$ cat src/rtl/sipo_deser_pkg.sv
// Shared types and helpers for the serial-to-parallel receive stage.
// Optional feature macro: SIPO_PARITY_EN (adds the PAR state and par_err).
package sipo_pkg;

  typedef enum logic [1:0] {
    IDLE  = 2'd0,
    SHIFT = 2'd1,
    PAR   = 2'd2
  } sipo_state_t;

  localparam int SIPO_MIN_WIDTH = 2;

  // XOR reduction; callers zero-extend narrower words, which leaves the result unchanged.
  function automatic logic even_par(input logic [31:0] word);
    return ^word;
  endfunction

endpackage

$ cat src/rtl/sipo_deser_word_slot.sv
// One-deep valid/ready output register. A word offered while the slot is
// full and not being drained is dropped and raises a sticky overrun flag.
module sipo_word_slot
  import sipo_pkg::*;
#(
  parameter int W = 4
) (
  input  logic         clk,
  input  logic         rst_n,
  input  logic         load_valid,
  input  logic [W-1:0] load_data,
  input  logic         ready,
  input  logic         clr_ovr,
  output logic [W-1:0] data,
  output logic         valid,
  output logic         overrun
);

  logic [W-1:0] data_q, data_d;
  logic         valid_q, valid_d;
  logic         ovr_q, ovr_d;

  // Slot update: load (including back-to-back replace), drop-on-full, or drain.
  always_comb begin
    data_d  = data_q;
    valid_d = valid_q;
    ovr_d   = ovr_q;
    if (clr_ovr) begin
      ovr_d = 1'b0;
    end
    if (load_valid) begin
      if (!valid_q || ready) begin
        data_d  = load_data;
        valid_d = 1'b1;
      end else begin
        // Set is applied after the clear so it wins on a coincident edge.
        ovr_d = 1'b1;
      end
    end else if (valid_q && ready) begin
      valid_d = 1'b0;
    end
  end

  // Slot registers.
  always_ff @(posedge clk or negedge rst_n) begin
    if (!rst_n) begin
      data_q  <= '0;
      valid_q <= 1'b0;
      ovr_q   <= 1'b0;
    end else begin
      data_q  <= data_d;
      valid_q <= valid_d;
      ovr_q   <= ovr_d;
    end
  end

  assign data    = data_q;
  assign valid   = valid_q;
  assign overrun = ovr_q;

endmodule

$ cat src/rtl/sipo_deser.sv
// Serial-to-parallel receive stage: rebuilds MSB-first serial words framed
// by sof into WIDTH-bit words, presented through a one-deep valid/ready slot.
// Optional feature macro: SIPO_PARITY_EN (trailing even-parity bit, par_err).
module sipo_deser
  import sipo_pkg::*;
#(
  parameter int WIDTH = 4
) (
  input  logic             clk,
  input  logic             rst_n,
  input  logic             sin,
  input  logic             sin_en,
  input  logic             sof,
  output logic [WIDTH-1:0] dout,
  output logic             dout_valid,
  input  logic             dout_ready,
  output logic             busy,
  output logic             overrun,
`ifdef SIPO_PARITY_EN
  output logic             par_err,
`endif
  input  logic             clr_ovr
);

  localparam int CNT_W = $clog2(WIDTH + 1);
  localparam logic [CNT_W-1:0] LAST_CNT = CNT_W'(WIDTH - 1);
`ifdef SIPO_PARITY_EN
  // The whole data word must be held while waiting for the parity bit.
  localparam int SHREG_W = WIDTH;
  localparam int SLOT_W  = WIDTH + 1;
`else
  // The last bit goes straight to the slot, so only WIDTH-1 bits are held.
  localparam int SHREG_W = WIDTH - 1;
  localparam int SLOT_W  = WIDTH;
`endif

  sipo_state_t        state_q, state_d;
  logic [SHREG_W-1:0] shreg_q, shreg_d;
  logic [CNT_W-1:0]   cnt_q, cnt_d;
  logic               busy_q, busy_d;

  logic               done;
  logic [WIDTH-1:0]   done_word;
  logic [WIDTH-1:0]   shift_word;
  logic [SLOT_W-1:0]  slot_in, slot_out;
`ifdef SIPO_PARITY_EN
  logic               done_perr;
`endif

  assign shift_word = {shreg_q[WIDTH-2:0], sin};

  // Framing FSM: next state, shift register, bit counter and completion strobe.
  always_comb begin
    state_d   = state_q;
    shreg_d   = shreg_q;
    cnt_d     = cnt_q;
    done      = 1'b0;
    done_word = shift_word;
`ifdef SIPO_PARITY_EN
    done_perr = 1'b0;
`endif
    case (state_q)
      IDLE: begin
        if (sin_en && sof) begin
          shreg_d = SHREG_W'(sin);
          cnt_d   = CNT_W'(1);
          state_d = SHIFT;
        end
      end
      SHIFT: begin
        if (sin_en) begin
          if (sof) begin
            shreg_d = SHREG_W'(sin);
            cnt_d   = CNT_W'(1);
          end else if (cnt_q == LAST_CNT) begin
`ifdef SIPO_PARITY_EN
            shreg_d = SHREG_W'(shift_word);
            cnt_d   = cnt_q + CNT_W'(1);
            state_d = PAR;
`else
            done    = 1'b1;
            shreg_d = SHREG_W'(shift_word);
            cnt_d   = '0;
            state_d = IDLE;
`endif
          end else begin
            shreg_d = SHREG_W'(shift_word);
            cnt_d   = cnt_q + CNT_W'(1);
          end
        end
      end
`ifdef SIPO_PARITY_EN
      PAR: begin
        if (sin_en) begin
          if (sof) begin
            shreg_d = SHREG_W'(sin);
            cnt_d   = CNT_W'(1);
            state_d = SHIFT;
          end else begin
            done      = 1'b1;
            done_word = shreg_q;
            done_perr = even_par(32'(shreg_q)) ^ sin;
            cnt_d     = '0;
            state_d   = IDLE;
          end
        end
      end
`endif
      default: begin
        state_d = IDLE;
      end
    endcase
    busy_d = (state_d != IDLE);
  end

  // FSM, shift register, counter and busy decode registers.
  always_ff @(posedge clk or negedge rst_n) begin
    if (!rst_n) begin
      state_q <= IDLE;
      shreg_q <= '0;
      cnt_q   <= '0;
      busy_q  <= 1'b0;
    end else begin
      state_q <= state_d;
      shreg_q <= shreg_d;
      cnt_q   <= cnt_d;
      busy_q  <= busy_d;
    end
  end

`ifdef SIPO_PARITY_EN
  assign slot_in         = {done_perr, done_word};
  assign {par_err, dout} = slot_out;
`else
  assign slot_in = done_word;
  assign dout    = slot_out;
`endif

  sipo_word_slot #(
    .W(SLOT_W)
  ) u_slot (
    .clk       (clk),
    .rst_n     (rst_n),
    .load_valid(done),
    .load_data (slot_in),
    .ready     (dout_ready),
    .clr_ovr   (clr_ovr),
    .data      (slot_out),
    .valid     (dout_valid),
    .overrun   (overrun)
  );

  assign busy = busy_q;

endmodule

$ cat config.mk
export PLATFORM = asap7
export DESIGN_NAME = sipo_deser
export DESIGN_NICKNAME = d
export VERILOG_FILES = /design/src/rtl/sipo_deser_pkg.sv /design/src/rtl/sipo_deser_word_slot.sv /design/src/rtl/sipo_deser.sv
export SDC_FILE = /design/constraint.sdc
export NUM_CORES = 1
export LEC_CHECK = 0
export BUFFER_PORTS_ARGS = -buffer_cell BUFx2_ASAP7_75t_R
export CORE_MARGIN = 2.5
export CORE_UTILIZATION = 30
export CORNER = BC
export CTS_CLUSTER_DIAMETER = 8
export DETAILED_ROUTE_END_ITERATION = 16
export PLACE_DENSITY_LB_ADDON = 0.25
export SKIP_LAST_GASP = 1
export SLEW_MARGIN = 25
export SYNTH_ARGS = -nofsm -noshare
export SYNTH_HDL_FRONTEND = slang
export SYNTH_SLANG_ARGS = --single-unit
$ cat constraint.sdc
# times in ps, capacitances in fF
create_clock -name clk -period 200 [get_ports clk]
set_clock_uncertainty 5 [all_clocks]
set_input_delay 30 -clock clk [delete_from_list [all_inputs] [get_ports clk]]
set_output_delay 30 -clock clk [all_outputs]
set_load 5 [all_outputs]
$ cat asap7_excerpts/config.mk
# Excerpt of asap7/config.mk
# The design's config.mk overrides what is set with ?=.
export DONT_USE_CELLS          = *x1p*_ASAP7* *xp*_ASAP7*
export DONT_USE_CELLS          += SDF* ICG*
export IO_PLACER_H             ?= M4
export IO_PLACER_V             ?= M5
export MIN_ROUTING_LAYER       ?= M2
export MIN_CLK_ROUTING_LAYER   ?= M4
export MAX_ROUTING_LAYER       ?= M7
$ cat asap7_excerpts/tech.lef
# Excerpt of asap7/lef/asap7_tech_1x_201209.lef
LAYER M1
  TYPE ROUTING ;
  DIRECTION VERTICAL ;
  PITCH 0.036 ;
  WIDTH 0.018 ;
END M1
LAYER M2
  TYPE ROUTING ;
  DIRECTION HORIZONTAL ;
  WIDTH 0.018 ;
  PITCH 0.045 0.036 ;
END M2
LAYER M3
  TYPE ROUTING ;
  DIRECTION VERTICAL ;
  PITCH 0.036 ;
  WIDTH 0.018 ;
END M3
LAYER M4
  TYPE ROUTING ;
  DIRECTION HORIZONTAL ;
  PITCH 0.048 ;
  WIDTH 0.024 ;
END M4
LAYER M5
  TYPE ROUTING ;
  DIRECTION VERTICAL ;
  PITCH 0.048 ;
  WIDTH 0.024 ;
END M5
LAYER M6
  TYPE ROUTING ;
  DIRECTION HORIZONTAL ;
  PITCH 0.064 ;
  WIDTH 0.032 ;
END M6
LAYER M7
  TYPE ROUTING ;
  DIRECTION VERTICAL ;
  PITCH 0.064 ;
  WIDTH 0.032 ;
  TYPE ROUTING ;
  DIRECTION VERTICAL ;
END M7
# Excerpt of asap7/lef/asap7sc7p5t_28_R_1x_220121a.lef
SITE asap7sc7p5t
  CLASS CORE ;
  SIZE 0.054 BY 0.270 ;
END asap7sc7p5t
$ cat asap7_excerpts/setRC.tcl
# Excerpt of asap7/setRC.tcl
# kohm/um and fF/um, for estimates until the routed wires are extracted.
set_layer_rc -layer M2 -resistance 4.62311E-02 -capacitance 1.84542E-01
set_layer_rc -layer M3 -resistance 3.63251E-02 -capacitance 1.53955E-01
set_layer_rc -layer M4 -resistance 2.03083E-02 -capacitance 1.89434E-01
set_layer_rc -layer M5 -resistance 1.93005E-02 -capacitance 1.71593E-01
set_layer_rc -layer M6 -resistance 1.18619E-02 -capacitance 1.76146E-01
set_layer_rc -layer M7 -resistance 1.25311E-02 -capacitance 1.47030E-01
set_wire_rc -signal -resistance 3.23151E-02 -capacitance 1.73323E-01
set_wire_rc -clock -resistance 5.13971E-02 -capacitance 1.44549E-01
$ cat asap7_excerpts/cells.lib
/* An excerpt, not the whole library; the values are those that the flow read. It holds, for a
   selection of cell families, the type with the most total area after synthesis (run 1). Some cells
   of the worst setup path after layout (run 1) are included. Delay tables are given for some arcs
   of that path, cut to the rows and columns near its slews and loads. Where several tables fit an
   arc's edges, the slowest sets its delay; tables that set no delay on this path are left out.
   Units and nominal conditions, the same in each file, are given once. Everything else is left out.
   */
/* asap7/lib/NLDM/asap7sc7p5t_AO_RVT_FF_nldm_211120.lib.gz */
library (asap7sc7p5t_AO_RVT_FF_nldm_211120) {
  delay_model : table_lookup;
  capacitive_load_unit (1,ff);
  leakage_power_unit : "1pW";
  time_unit : "1ps";
  voltage_unit : "1V";
  nom_temperature : 0;
  nom_voltage : 0.77;
  operating_conditions (PVT_0P77V_0C) {
    process : 1;
    temperature : 0;
    voltage : 0.77;
  }
  cell (AO21x1_ASAP7_75t_R) {
    area : 0.08748;
    leakage_power () {
      value : 82.0151;
    }
    pin (Y) {
      direction : output;
      function : "(A1 * A2) + (B)";
    }
    pin (A1) {
      direction : input;
      capacitance : 0.620008;
      rise_capacitance : 0.620008;
      fall_capacitance : 0.611597;
    }
    pin (A2) {
      direction : input;
      capacitance : 0.634173;
      rise_capacitance : 0.634173;
      fall_capacitance : 0.634001;
    }
    pin (B) {
      direction : input;
      capacitance : 0.634463;
      rise_capacitance : 0.626818;
      fall_capacitance : 0.634463;
    }
  }
}
/* asap7/lib/NLDM/asap7sc7p5t_INVBUF_RVT_FF_nldm_220122.lib.gz */
library (asap7sc7p5t_INVBUF_RVT_FF_nldm_211120) {
  cell (INVx1_ASAP7_75t_R) {
    area : 0.04374;
    leakage_power () {
      value : 32.6162;
    }
    pin (Y) {
      direction : output;
      function : "!A";
    }
    pin (A) {
      direction : input;
      capacitance : 0.683716;
      rise_capacitance : 0.683678;
      fall_capacitance : 0.683716;
    }
  }
}
/* asap7/lib/NLDM/asap7sc7p5t_OA_RVT_FF_nldm_211120.lib.gz */
library (asap7sc7p5t_OA_RVT_FF_nldm_211120) {
  lu_table_template (delay_template_7x7_x1) {
    variable_1 : input_net_transition;
    variable_2 : total_output_net_capacitance;
  }
  cell (OA21x2_ASAP7_75t_R) {
    area : 0.10206;
    leakage_power () {
      value : 118.393;
    }
    pin (Y) {
      direction : output;
      function : "(A1 * B) + (A2 * B)";
      timing () {
        related_pin : "B";
        timing_sense : positive_unate;
        timing_type : combinational;
        when : "(A1 * !A2)";
        cell_rise (delay_template_7x7_x1) {
          index_1 ("10, 20");
          index_2 ("1.44, 2.88, 5.76");
          values ( \
            "17.1387, 19.688, 24.067", \
            "18.9316, 21.4773, 25.8598" \
          );
        }
      }
    }
    pin (A1) {
      direction : input;
      capacitance : 0.618357;
      rise_capacitance : 0.61012;
      fall_capacitance : 0.618357;
    }
    pin (A2) {
      direction : input;
      capacitance : 0.64849;
      rise_capacitance : 0.64849;
      fall_capacitance : 0.648421;
    }
    pin (B) {
      direction : input;
      capacitance : 0.636321;
      rise_capacitance : 0.636321;
      fall_capacitance : 0.629252;
    }
  }
}
/* asap7/lib/NLDM/asap7sc7p5t_SIMPLE_RVT_FF_nldm_211120.lib.gz */
library (asap7sc7p5t_SIMPLE_RVT_FF_nldm_250407) {
  lu_table_template (delay_template_7x7) {
    variable_1 : input_net_transition;
    variable_2 : total_output_net_capacitance;
  }
  cell (NAND2x1_ASAP7_75t_R) {
    area : 0.08748;
    cell_leakage_power : 73.0228;
    leakage_power () {
      value : 73.0228;
    }
    pin (Y) {
      direction : output;
      function : "(!A) + (!B)";
      timing () {
        related_pin : "B";
        timing_sense : negative_unate;
        timing_type : combinational;
        cell_rise (delay_template_7x7) {
          index_1 ("40, 80");
          index_2 ("0.72, 1.44");
          values ( \
            "13.3297, 16.99", \
            "18.2496, 23.0692" \
          );
        }
      }
    }
    pin (A) {
      direction : input;
      capacitance : 1.07898;
      rise_capacitance : 1.07898;
      fall_capacitance : 1.04531;
    }
    pin (B) {
      direction : input;
      capacitance : 1.08055;
      rise_capacitance : 1.07894;
      fall_capacitance : 1.08055;
    }
  }
  cell (OR3x1_ASAP7_75t_R) {
    area : 0.08748;
    pin (Y) {
      direction : output;
      function : "(A) + (B) + (C)";
      timing () {
        related_pin : "B";
        timing_sense : positive_unate;
        timing_type : combinational;
        cell_fall (delay_template_7x7) {
          index_1 ("10, 20, 40");
          index_2 ("0.72, 1.44");
          values ( \
            "20.2748, 22.8326", \
            "22.4748, 25.0305", \
            "25.9875, 28.6273" \
          );
        }
      }
    }
    pin (A) {
      direction : input;
      capacitance : 0.653695;
      rise_capacitance : 0.653695;
      fall_capacitance : 0.652467;
    }
    pin (B) {
      direction : input;
      capacitance : 0.613187;
      rise_capacitance : 0.60146;
      fall_capacitance : 0.613187;
    }
    pin (C) {
      direction : input;
      capacitance : 0.646268;
      rise_capacitance : 0.633163;
      fall_capacitance : 0.646268;
    }
  }
}
/* asap7/lib/NLDM/asap7sc7p5t_SEQ_RVT_FF_nldm_220123.lib */
library (asap7sc7p5t_SEQ_RVT_FF_nldm_220123) {
  lu_table_template (delay_template_7x7) {
    variable_1 : input_net_transition;
    variable_2 : total_output_net_capacitance;
  }
  cell (DFFASRHQNx1_ASAP7_75t_R) {
    area : 0.37908;
    leakage_power () {
      value : 190.671;
    }
    pin (QN) {
      direction : output;
      function : "IQN";
      timing () {
        related_pin : "CLK";
        timing_sense : non_unate;
        timing_type : rising_edge;
        cell_fall (delay_template_7x7) {
          index_1 ("5, 10, 20");
          index_2 ("1.44, 2.88, 5.76, 11.52");
          values ( \
            "40.4407, 46.7566, 56.3899, 71.9257", \
            "41.9779, 48.2945, 57.9249, 73.4601", \
            "44.7739, 51.0991, 60.73, 76.2625" \
          );
        }
      }
    }
    pin (CLK) {
      direction : input;
      capacitance : 0.503152;
      rise_capacitance : 0.503152;
      fall_capacitance : 0.502958;
    }
    pin (D) {
      direction : input;
      capacitance : 0.623429;
      rise_capacitance : 0.623429;
      fall_capacitance : 0.620511;
    }
    pin (RESETN) {
      direction : input;
      capacitance : 0.802909;
      rise_capacitance : 0.802909;
      fall_capacitance : 0.800303;
    }
    pin (SETN) {
      direction : input;
      capacitance : 1.16446;
      rise_capacitance : 1.16211;
      fall_capacitance : 1.16446;
    }
    ff (IQN,IQNN) {
      clear : "!SETN";
      clocked_on : "CLK";
      next_state : "!D";
      preset : "!RESETN";
    }
  }
}
; Use of the excerpt's cells after synthesis (run 1)
[synth_cells_by_type]
columns = cell_type, n, area_um2
row1 = DFFASRHQNx1, 13, 4.928
row2 = OA21x2, 7, 0.714
row3 = INVx1, 15, 0.656
row4 = AO21x1, 5, 0.437
row5 = NAND2x1, 5, 0.437
row6 = OR3x1, 1, 0.087
row7 = other types (11), 15, 1.487
row8 = all cells, 61, 8.748

; Cell delays on the worst setup path of the routed design (run 1)
; Loads are pin plus wire capacitance. Wire resistance can move a delay away from a plain table lookup.
[layout_launch]
kind = reg-to-reg
launch_clk_at_ps = 30.5
[layout_path_arcs]
columns = cell_type, pins, edge_in_out, input_wire_delay_ps, in_slew_ps, fanout, load_fF, arc_delay_ps, out_arrival_ps
row1 = DFFASRHQNx1, CLK to QN, rise to fall, 0.0, 18.0, 4, 3.42, 52.2, 82.7
row2 = OR3x1, B to Y, fall to fall, 0.3, 30.3, 2, 1.32, 26.4, 109.5
row3 = OR5x1, D to Y, fall to fall, 0.1, 12.0, 8, 7.59, 53.4, 163.0
row4 = NAND2x1, B to Y, fall to rise, 0.6, 47.5, 1, 0.70, 14.1, 177.7
row5 = OA21x2, B to Y, rise to rise, 0.1, 15.3, 1, 0.69, 16.8, 194.5
[layout_capture]
t_arrival_ps = 194.5
required_ps = 212.7
slack_ps = 18.1

==> results of run 1 <==
==> worst max-delay path: cells and delay by family, from the launching register on <==
family / cells / cell delay [ps]
AOI/OAI and AO/OA: 1 / 17
and+or+nand+nor: 3 / 94
DFF: 1 / 52
==> synth_stat cells <==
cell type	count	area (µm²)
AND2x2	1	0.0875
AND3x1	1	0.0875
AND4x1	2	0.204
AND5x1	1	0.117
AO21x1	5	0.437
AO22x1	1	0.131
AOI21x1	1	0.117
BUFx6f	1	0.146
DFFASRHQNx1	13	4.93
INVx1	15	0.656
NAND2x1	5	0.437
NOR2x1	4	0.350
OA21x2	7	0.714
OR2x2	1	0.0875
OR3x1	1	0.0875
OR5x1	1	0.117
TIEHIx1	1	0.0437
==> through the flow <==
stage,cells,utilization [%]
CTS,129,42.4
global route,129,42.4
floorplan,73,-
detailed placement,124,41.1
global placement,124,41.1
finish,129,42.4
==> state kept, by name, summed over array words and instances, names as in the netlist <==
| name | count |
|---|---|
| u_slot.overrun | 1 |
| u_slot.data | 4 |
| shreg_q | 3 |
| cnt_q | 3 |
| u_slot.valid | 1 |
| state_q | 1 |
==> metal layers <==
metal	GRT usage, %	part of all wire (%)	routed length, µm
M4	1.35	8.9	15
M7	0	0	0
M2	4.68	44	75
M5	0.702	3.6	6
M3	3.23	43	72
M6	0	0	0
==> kinds of logic after synthesis <==
logic type	synth area share, %
buffers and inverters	9.17
AO/OA/AOI/OAI	16.0
other	0.500
flip-flops	56.3
AND/OR/NAND/NOR	18.0
==> report_power, final <==
| group | internal, mW | switching (mW) |
|---|---|---|
| registers | 0.126 | 0.0225 |
| clock network | 0.0266 | 0.0321 |
| logic | 0.0681 | 0.0829 |
==> timing repair <==
| item | in CTS | in global routing |
|---|---|---|
| hold buffers | 1 | 0 |
| gates resized for setup | 0 | 0 |
| hold endpoints to repair | 13 | 0 |
==> area by class of cell <==
type | count | share of cell area (%)
Clock buffer | 4 | 2.51
Tie cell | 13 | 4.89
Tap cell | 38 | 9.52
Inverter | 15 | 5.64
Timing Repair Buffer | 15 | 9.52
Multi-Input combinational cell | 31 | 25.6
Sequential cell | 13 | 42.4
==> path summary, 6_finish.rpt <==
kind	end	slack (ps)	depth (start not counted)
max reg2reg	u_slot.data[3]	18	4
min in group clk	u_slot.data[0]	9	2
max in group asynchronous	cnt_q[2]	172	2
min	u_slot.data[0]	7	2
min reg2reg	cnt_q[0]	38	1
max	u_slot.data[3]	18	4
==> impl_results.md, run 1 <==
- Outcome: finished clean
- Vias: 600
- CP Cell Sequence: OR3x1, OR5x1, NAND2x1, OA21x2
- Post-route cell area: 11.6 µm²
- Max FO, Critical Path: 8
- DRT Wirelength: 169 µm
- Launch point of the worst path: cnt_q[1]
- IO Count: 14
- Synth Register Bits: 13
- Worst IR drop on VDD: 11.1 mV
- Post-CTS setup buffer count: 0
- GRT Residual Overflow: 0
- PD cells: 30,800 nW/µm²
- Drt first pass iters: 2
- Routed wire length per instance: 1.31 µm
- H-tree depth: 1
- Slowest stage delay, CP: 53 ps
- Register area: 4.93 µm²
- Most common cell after layout, fill and taps aside: BUFx2
- CP Launch Type: flip-flop
- Hold Slack: 7.36 ps
- Worst skew pair latency: 31 ps
- Final hold vios: 0
- Critical path class: flip-flop to flip-flop
- Worst R2R Start: cnt_q[1]
- CP max-delay cell: OR5x1
- Final setup viols: 0
- Final period utilization: 90.9%
- Filler Cell Count: 154
- IO Port Bufs: 13
- Leak pwr: 4.87 nW
- Critical Path RT: 213 ps
- Crit path capture type: flip-flop
- First-pass GRT wire length: 281 µm
- Total GRT Usage: 2.01%
- Dpl ws: 21.4 ps
- GPL Wtd Cong: 0.438
- Longest Clk Path Bufs: 2
- Number of distinct library cells after synthesis: 17
- Slew margin rel.: 84.4%
- Crit path DAT: 195 ps
- Slew Limit Fails: 0
- Sequential-to-total area share from yosys stat: 56.3%
- Setup tns final: 0 ps
- DRT iter0 DRCs: 43
- Max-capacitance violation count: 0
- Total Die Area: 108 µm²
- Vias in the first global route: 569
- DIE WIDTH: 10.4 µm
- CTS Sinks: 13
- Synthesized area per cell: 0.143 µm²
- Via-to-Cell Ratio: 4.65
- Least-Margin Pin Slew: 50.0 ps
- Post-DP Area: 11.3 µm²
- Share of layout cells above drive strength 1: 30.8%
- Routed Antenna Nets: 0
- Synth warn: 1
- Syn-to-layout area delta: 33.0%
- RSZ-0062 raised after global routing: no
- Clk root buf: BUFx2
- Drt drc: 0
- DPL Wire Length: 141 µm
- CTS tree: done
- Initial Util: 31.9%
- Post-layout min period: 182 ps
- Row Count: 19
- Die Y: 10.4 µm
- Post-Syn Area: 8.75 µm²
- Reg clk slew, reported paths: 18 ps
- Pin count of the biggest net entering global routing: 14
- Combined area of the multi-input logic cells: 2.97 µm²
- Final worst-path setup slack: 18.1 ps
- Total Power: 0.359 mW
- Hold Crit Class: input pin to async pin
- Diodes inserted: 0
- Final #Nets: 99
- Gate Count Post-Synth: 61
- Core area: 27.4 µm²
- Most frequent cells in the layout: 18 x BUFx2, 15 x INVx1, 13 x DFFASRHQNx1, 13 x TIEHIx1, 7 x OA21x2
- CTS Buf Count: 3
- Max Freq: 5500 MHz
No activity file was read; power rests on OpenSTA's default activity.
==> run 2: changes to the inputs <==
CELL_PAD_IN_SITES_DETAIL_PLACEMENT = 0   (was not set)
CELL_PAD_IN_SITES_GLOBAL_PLACEMENT = 1   (was not set)
CORE_ASPECT_RATIO = 1.4   (was not set)
==> run 2 against run 1 <==
Total power down 0.31%. Count of clock-buffer cells in the layout unchanged. Sequential share of layout area down 0.63 points. Global-route usage about the same. Sequential power about the same. Hold slack better by 0.11 ps. Highest routed layer unchanged. Largest cell class unchanged.
==> impl_results.md, run 2 (same netlist as run 1, synthesis figures left out) <==
- Crit path capture type: flip-flop
- Drt drc: 0
- Final #Nets: 99
- Worst skew pair latency: 31 ps
- Combinational share of power: 42.1%
- Share of layout cells above drive strength 1: 30.8%
- GRT Residual Overflow: 0
- CTS Buf Count: 3
- GPL Wtd Cong: 0.469
- Slowest stage delay, CP: 53 ps
- CP max-delay cell: OR5x1
- Launch point of the worst path: cnt_q[1]
- Max Freq: 5490 MHz
- Vias: 582
- Total GRT Usage: 2.02%
- Via-to-Cell Ratio: 4.31
- Total Power: 0.357 mW
- CTS Sinks: 13
- Initial Util: 32.9%
- Post-route cell area: 11.8 µm²
- Leak pwr: 4.87 nW
- Total Die Area: 109 µm²
- Diodes inserted: 0
- Post-layout min period: 182 ps
- H-tree depth: 1
- RSZ-0062 raised after global routing: no
- DRT iter0 DRCs: 23
- Max FO, Critical Path: 8
- Drt first pass iters: 2
- Vias in the first global route: 581
- IO Count: 14
- Hold Slack: 7.47 ps
- Final setup viols: 0
- Resize count post-CTS: 0
- Max reg flops: 4
- Routed wire length per instance: 1.24 µm
- PD cells: 30,300 nW/µm²
- Slew Limit Fails: 0
- DIE WIDTH: 9.56 µm
- Seq pwr share: 41.6%
- Worst R2R Start: cnt_q[1]
- Die Y: 11.4 µm
- Register area: 4.93 µm²
- Final hold vios: 0
- Combined area of the multi-input logic cells: 2.97 µm²
- Critical Path RT: 213 ps
- Internal power: 0.221 mW
- Clk pwr share: 16.2%
- Row Count: 22
- DRT Wirelength: 167 µm
- Routed Antenna Nets: 0
- CP Launch Type: flip-flop
- Max-capacitance violation count: 0
- Critical path class: flip-flop to flip-flop
- DPL Wire Length: 139 µm
- Post-DP Area: 11.4 µm²
- Slew margin rel.: 84.4%
- Setup tns final: 0 ps
- First-pass GRT wire length: 266 µm
- Hold Crit Class: input pin to async pin
- Net Sw Power: 0.136 mW
- Filler Cell Count: 160
- CP Cell Sequence: OR3x1, OR5x1, NAND2x1, OA21x2
- Syn-to-layout area delta: 35.0%
- Worst IR drop on VDD: 7.25 mV
- Most common cell after layout, fill and taps aside: BUFx2
- Final period utilization: 91.0%
- Finished Core Util: 44.4%
- Switching Fraction: 38.1%
- Core area: 26.6 µm²
- Clk root buf: BUFx2
- Most frequent cells in the layout: 18 x BUFx2, 15 x INVx1, 13 x DFFASRHQNx1, 13 x TIEHIx1, 7 x OA21x2
- IO Port Bufs: 13
- Pin count of the biggest net entering global routing: 14
- Outcome: finished clean
- CTS tree: done
- Least-Margin Pin Slew: 50.0 ps
- Crit path DAT: 195 ps
- Reg clk slew, reported paths: 17 ps
- Longest Clk Path Bufs: 2
[run 2: cell counts in the layout (fill, tap and decap cells not counted)]
Identical to the previous run, type by type.
[run 2: what timing repair did]
| item | CTS | global route |
|---|---|---|
| hold buffers | 1 | 0 |
| setup buffers | 0 | 0 |
| hold endpoints to repair | 13 | 0 |
[run 2: path summary, 6_finish.rpt]
| check | cells past startpoint | to | slack, ps |
|---|---|---|---|
| max | 4 | u_slot.data[1] | 18 |
| min | 2 | shreg_q[2] | 7 |
| max reg2reg | 4 | u_slot.data[1] | 18 |
| min reg2reg | 1 | cnt_q[0] | 38 |
| max in group asynchronous | 2 | state_q[0] | 172 |
| min in group clk | 2 | u_slot.data[0] | 9 |
[run 2: through the flow]
stage / setup WS, ps / std cells
floorplan: 31.9 / 73
global placement: 22.2 / 130
detailed placement: 20.6 / 130
CTS: 17.7 / 135
global route: 14.0 / 135
finish: 17.9 / 135
[run 2: area by class of cell]
type                       count  share of cell area (%)
inverter                      15                    5.56
clock buffer                   4                    2.47
tie                           13                    4.81
tap                           44                    10.9
multi-input combinational     31                    25.2
sequential                    13                    41.7
timing repair buffer          15                    9.38
[run 2: routing by layer]
layer | wire [µm] | vias to the layer above | global-route usage (%)
M1 | - | 239 | -
M2 | 61 | 309 | 3.47
M3 | 76 | 23 | 3.83
M4 | 16 | 11 | 1.33
M5 | 13 | 0 | 1.34
M6 | 0 | 0 | 0
M7 | 0 | - | 0
[run 2: power by group through the flow]
stage          sequential, mW  combinational, mW  clock [mW]
2_1_floorplan           0.151              0.114           0
3_3_place_gp            0.151              0.152           0
3_5_place_dp            0.152              0.153           0
4_1_cts                 0.150              0.154      0.0598
5_1_grt                 0.151              0.159      0.0619
6_report                0.149              0.151      0.0580
[run 2: critical path: cells and delay by family, from the launching register on]
kind             cells  cell delay (ps)
flip-flops           1               52
AND/OR/NAND/NOR      3               94
AO/OA/AOI/OAI        1               17
==> run 3: changes to the inputs <==
ABC_AREA = 1   (was not set)
CORE_ASPECT_RATIO = 0.8   (was 1.4)
==> run 3 against run 2 <==
Sequential cell count stayed put. Wire length grew 1.8%. Global-route usage is essentially flat. Setup slack improved by 28 ps. Critical path depth down 2. Count of clock-buffer cells in the layout unchanged. Highest routed layer unchanged.
==> impl_results.md, run 3 <==
- Outcome: finished clean
- Net Sw Power: 0.164 mW
- Max FO, Critical Path: 3
- Most frequent cells after synthesis: 13 x DFFASRHQNx1, 10 x INVx1, 5 x NAND2x1, 5 x OAI21x1
- DIE WIDTH: 11.4 µm
- Critical Path RT: 165 ps
- Worst skew pair latency: 31 ps
- Crit path DAT: 119 ps
- Max-capacitance violation count: 0
- Die Y: 10.1 µm
- Post-layout min period: 154 ps
- Row Count: 18
- Drt first pass iters: 2
- Finished Core Util: 41.4%
- IO Port Bufs: 13
- DPL Wire Length: 142 µm
- Most common cell after layout, fill and taps aside: BUFx2
- Final period utilization: 77.2%
- Diodes inserted: 0
- Least-Margin Pin Slew: 56.0 ps
- CTS tree: done
- Final hold vios: 0
- Max Freq: 6480 MHz
- Syn-to-layout area delta: 30.0%
- PD cells: 29,500 nW/µm²
- Sequential-to-total area share from yosys stat: 49.9%
- Post-Syn Area: 9.87 µm²
- Gate Count Post-Synth: 64
- Reg clk slew, reported paths: 18 ps
- Vias: 594
- Internal power: 0.214 mW
- Vias in the first global route: 582
- Top_reg_cell synth: DFFASRHQNx1
- DRT iter0 DRCs: 27
- Hold Slack: 7.66 ps
- First-pass GRT wire length: 277 µm
- Slew Limit Fails: 0
- Post-CTS setup buffer count: 0
- Clk root buf: BUFx2
- Worst IR drop on VDD: 3.78 mV
- DRT Wirelength: 170 µm
- Total Die Area: 116 µm²
- Post-DP Area: 12.4 µm²
- Routed wire length per instance: 1.30 µm
- Clk pwr share: 15.6%
- Seq pwr share: 38.8%
- GPL Wtd Cong: 0.478
- Initial Util: 31.9%
- Resize count post-CTS: 0
- Final setup viols: 0
- CTS Buf Count: 3
- Count leader, synth: DFFASRHQNx1
- Most frequent cells in the layout: 19 x BUFx2, 13 x DFFASRHQNx1, 13 x TIEHIx1, 10 x INVx1
- Fraction of registers with async set/reset: 100%
- Leak pwr: 5.55 nW
- Share of layout cells above drive strength 1: 34.7%
- Synthesized area per cell: 0.154 µm²
- Total GRT Usage: 1.99%
- Via-to-Cell Ratio: 4.53
- Max reg flops: 4
- Pin count of the biggest net entering global routing: 14
- Drt drc: 0
- Crit path capture type: primary output
- CP Launch Type: flip-flop
- Setup tns final: 0 ps
- Post-route cell area: 12.8 µm²
- IO Count: 14
- Synth warn: 1
- Routed Antenna Nets: 0
- Longest Clk Path Bufs: 2
- Combinational share of power: 45.6%
- Critical path class: flip-flop to primary output
- CTS Sinks: 13
- Final #Nets: 103
- Synth Register Bits: 13
- Number of distinct library cells after synthesis: 19
- RSZ-0062 raised after global routing: no
- Switching Fraction: 43.4%
- Hold Crit Class: input pin to async pin
- Top post-synthesis cells by area: DFFASRHQNx1 50%, NAND3x1 6.5%, OAI21x1 5.9%
- Slew margin rel.: 82.5%
- GRT Residual Overflow: 0
- Yosys top cell by area: DFFASRHQNx1
- H-tree depth: 1
- Core area: 31.0 µm²
- Top cell type's share of synthesized area: 49.9%
run 3: cell types whose count changed after synthesis, moves of 2 or more:
cell and change:
AND2x2 +2, AND4x1 -2, INVx1 -5, INVx2 +3
NAND3x1 +4, NOR2x2 +3, OA21x2 -6, OAI21x1 +5
run 3: worst max-delay path, stage by stage (launching register included):
cell and delay [ps]:
DFFASRHQNx1 55, INVx2 12, BUFx2 21
run 3: final cells by class:
class	instances	area [µm²]
fill	165	18.1
sequential	13	4.93
multi-input combinational	35	4.10
timing repair buffer	15	1.09
tap	36	1.05
inverter	15	0.802
tie	13	0.569
clock buffer	4	0.292
run 3: power by group through the flow:
stage | Combinational, mW | Sequential [mW] | Clock [mW]
after floorplan | 0.139 | 0.148 | 0
after global placement | 0.174 | 0.149 | 0
after detailed placement | 0.174 | 0.150 | 0
after CTS | 0.175 | 0.147 | 0.0603
after global routing | 0.182 | 0.148 | 0.0636
final | 0.172 | 0.147 | 0.0588
run 3: path summary, 6_finish.rpt:
path	startpoint	end	slack [ps]	cells past startpoint
max	state_q[0]	busy	46	2
min	rst_n	u_slot.data[3]	8	2
max reg2reg	cnt_q[0]	u_slot.data[3]	57	4
min reg2reg	cnt_q[2]	cnt_q[2]	34	1
max in group asynchronous	rst_n	cnt_q[2]	173	2
min in group clk	clr_ovr	u_slot.overrun	9	3
run 3: through the flow:
stage	cells	setup slack, ps	total power, mW
global route	131	40.4	0.394
global placement	125	61.4	0.323
floorplan	76	65.3	0.287
CTS	131	44.3	0.383
finish	131	45.6	0.378
detailed placement	125	60.6	0.324
run 3: repair_timing:
action,in CTS,in global routing
endpoints found under the hold margin,14,0
setup endpoints to repair,0,0
hold buffers,2,0
run 3: per-layer routing:
layer,wire length [µm],global-route usage [%],vias to the layer above,share of wire (%)
M7,0,0,-,0
M2,78,4.39,321,46
M1,-,-,245,-
M4,18,1.90,9,11
M3,67,2.91,19,39
M5,5,0.651,0,2.9
M6,0,0,0,0
run 3: cells by family after synthesis:
kind of cell	Yosys count	synth area share (%)
AND/OR/NAND/NOR	22	26.9
AO/OA/AOI/OAI	13	14.6
buffers and inverters	15	8.12
other	1	0.443
flip-flops	13	49.9
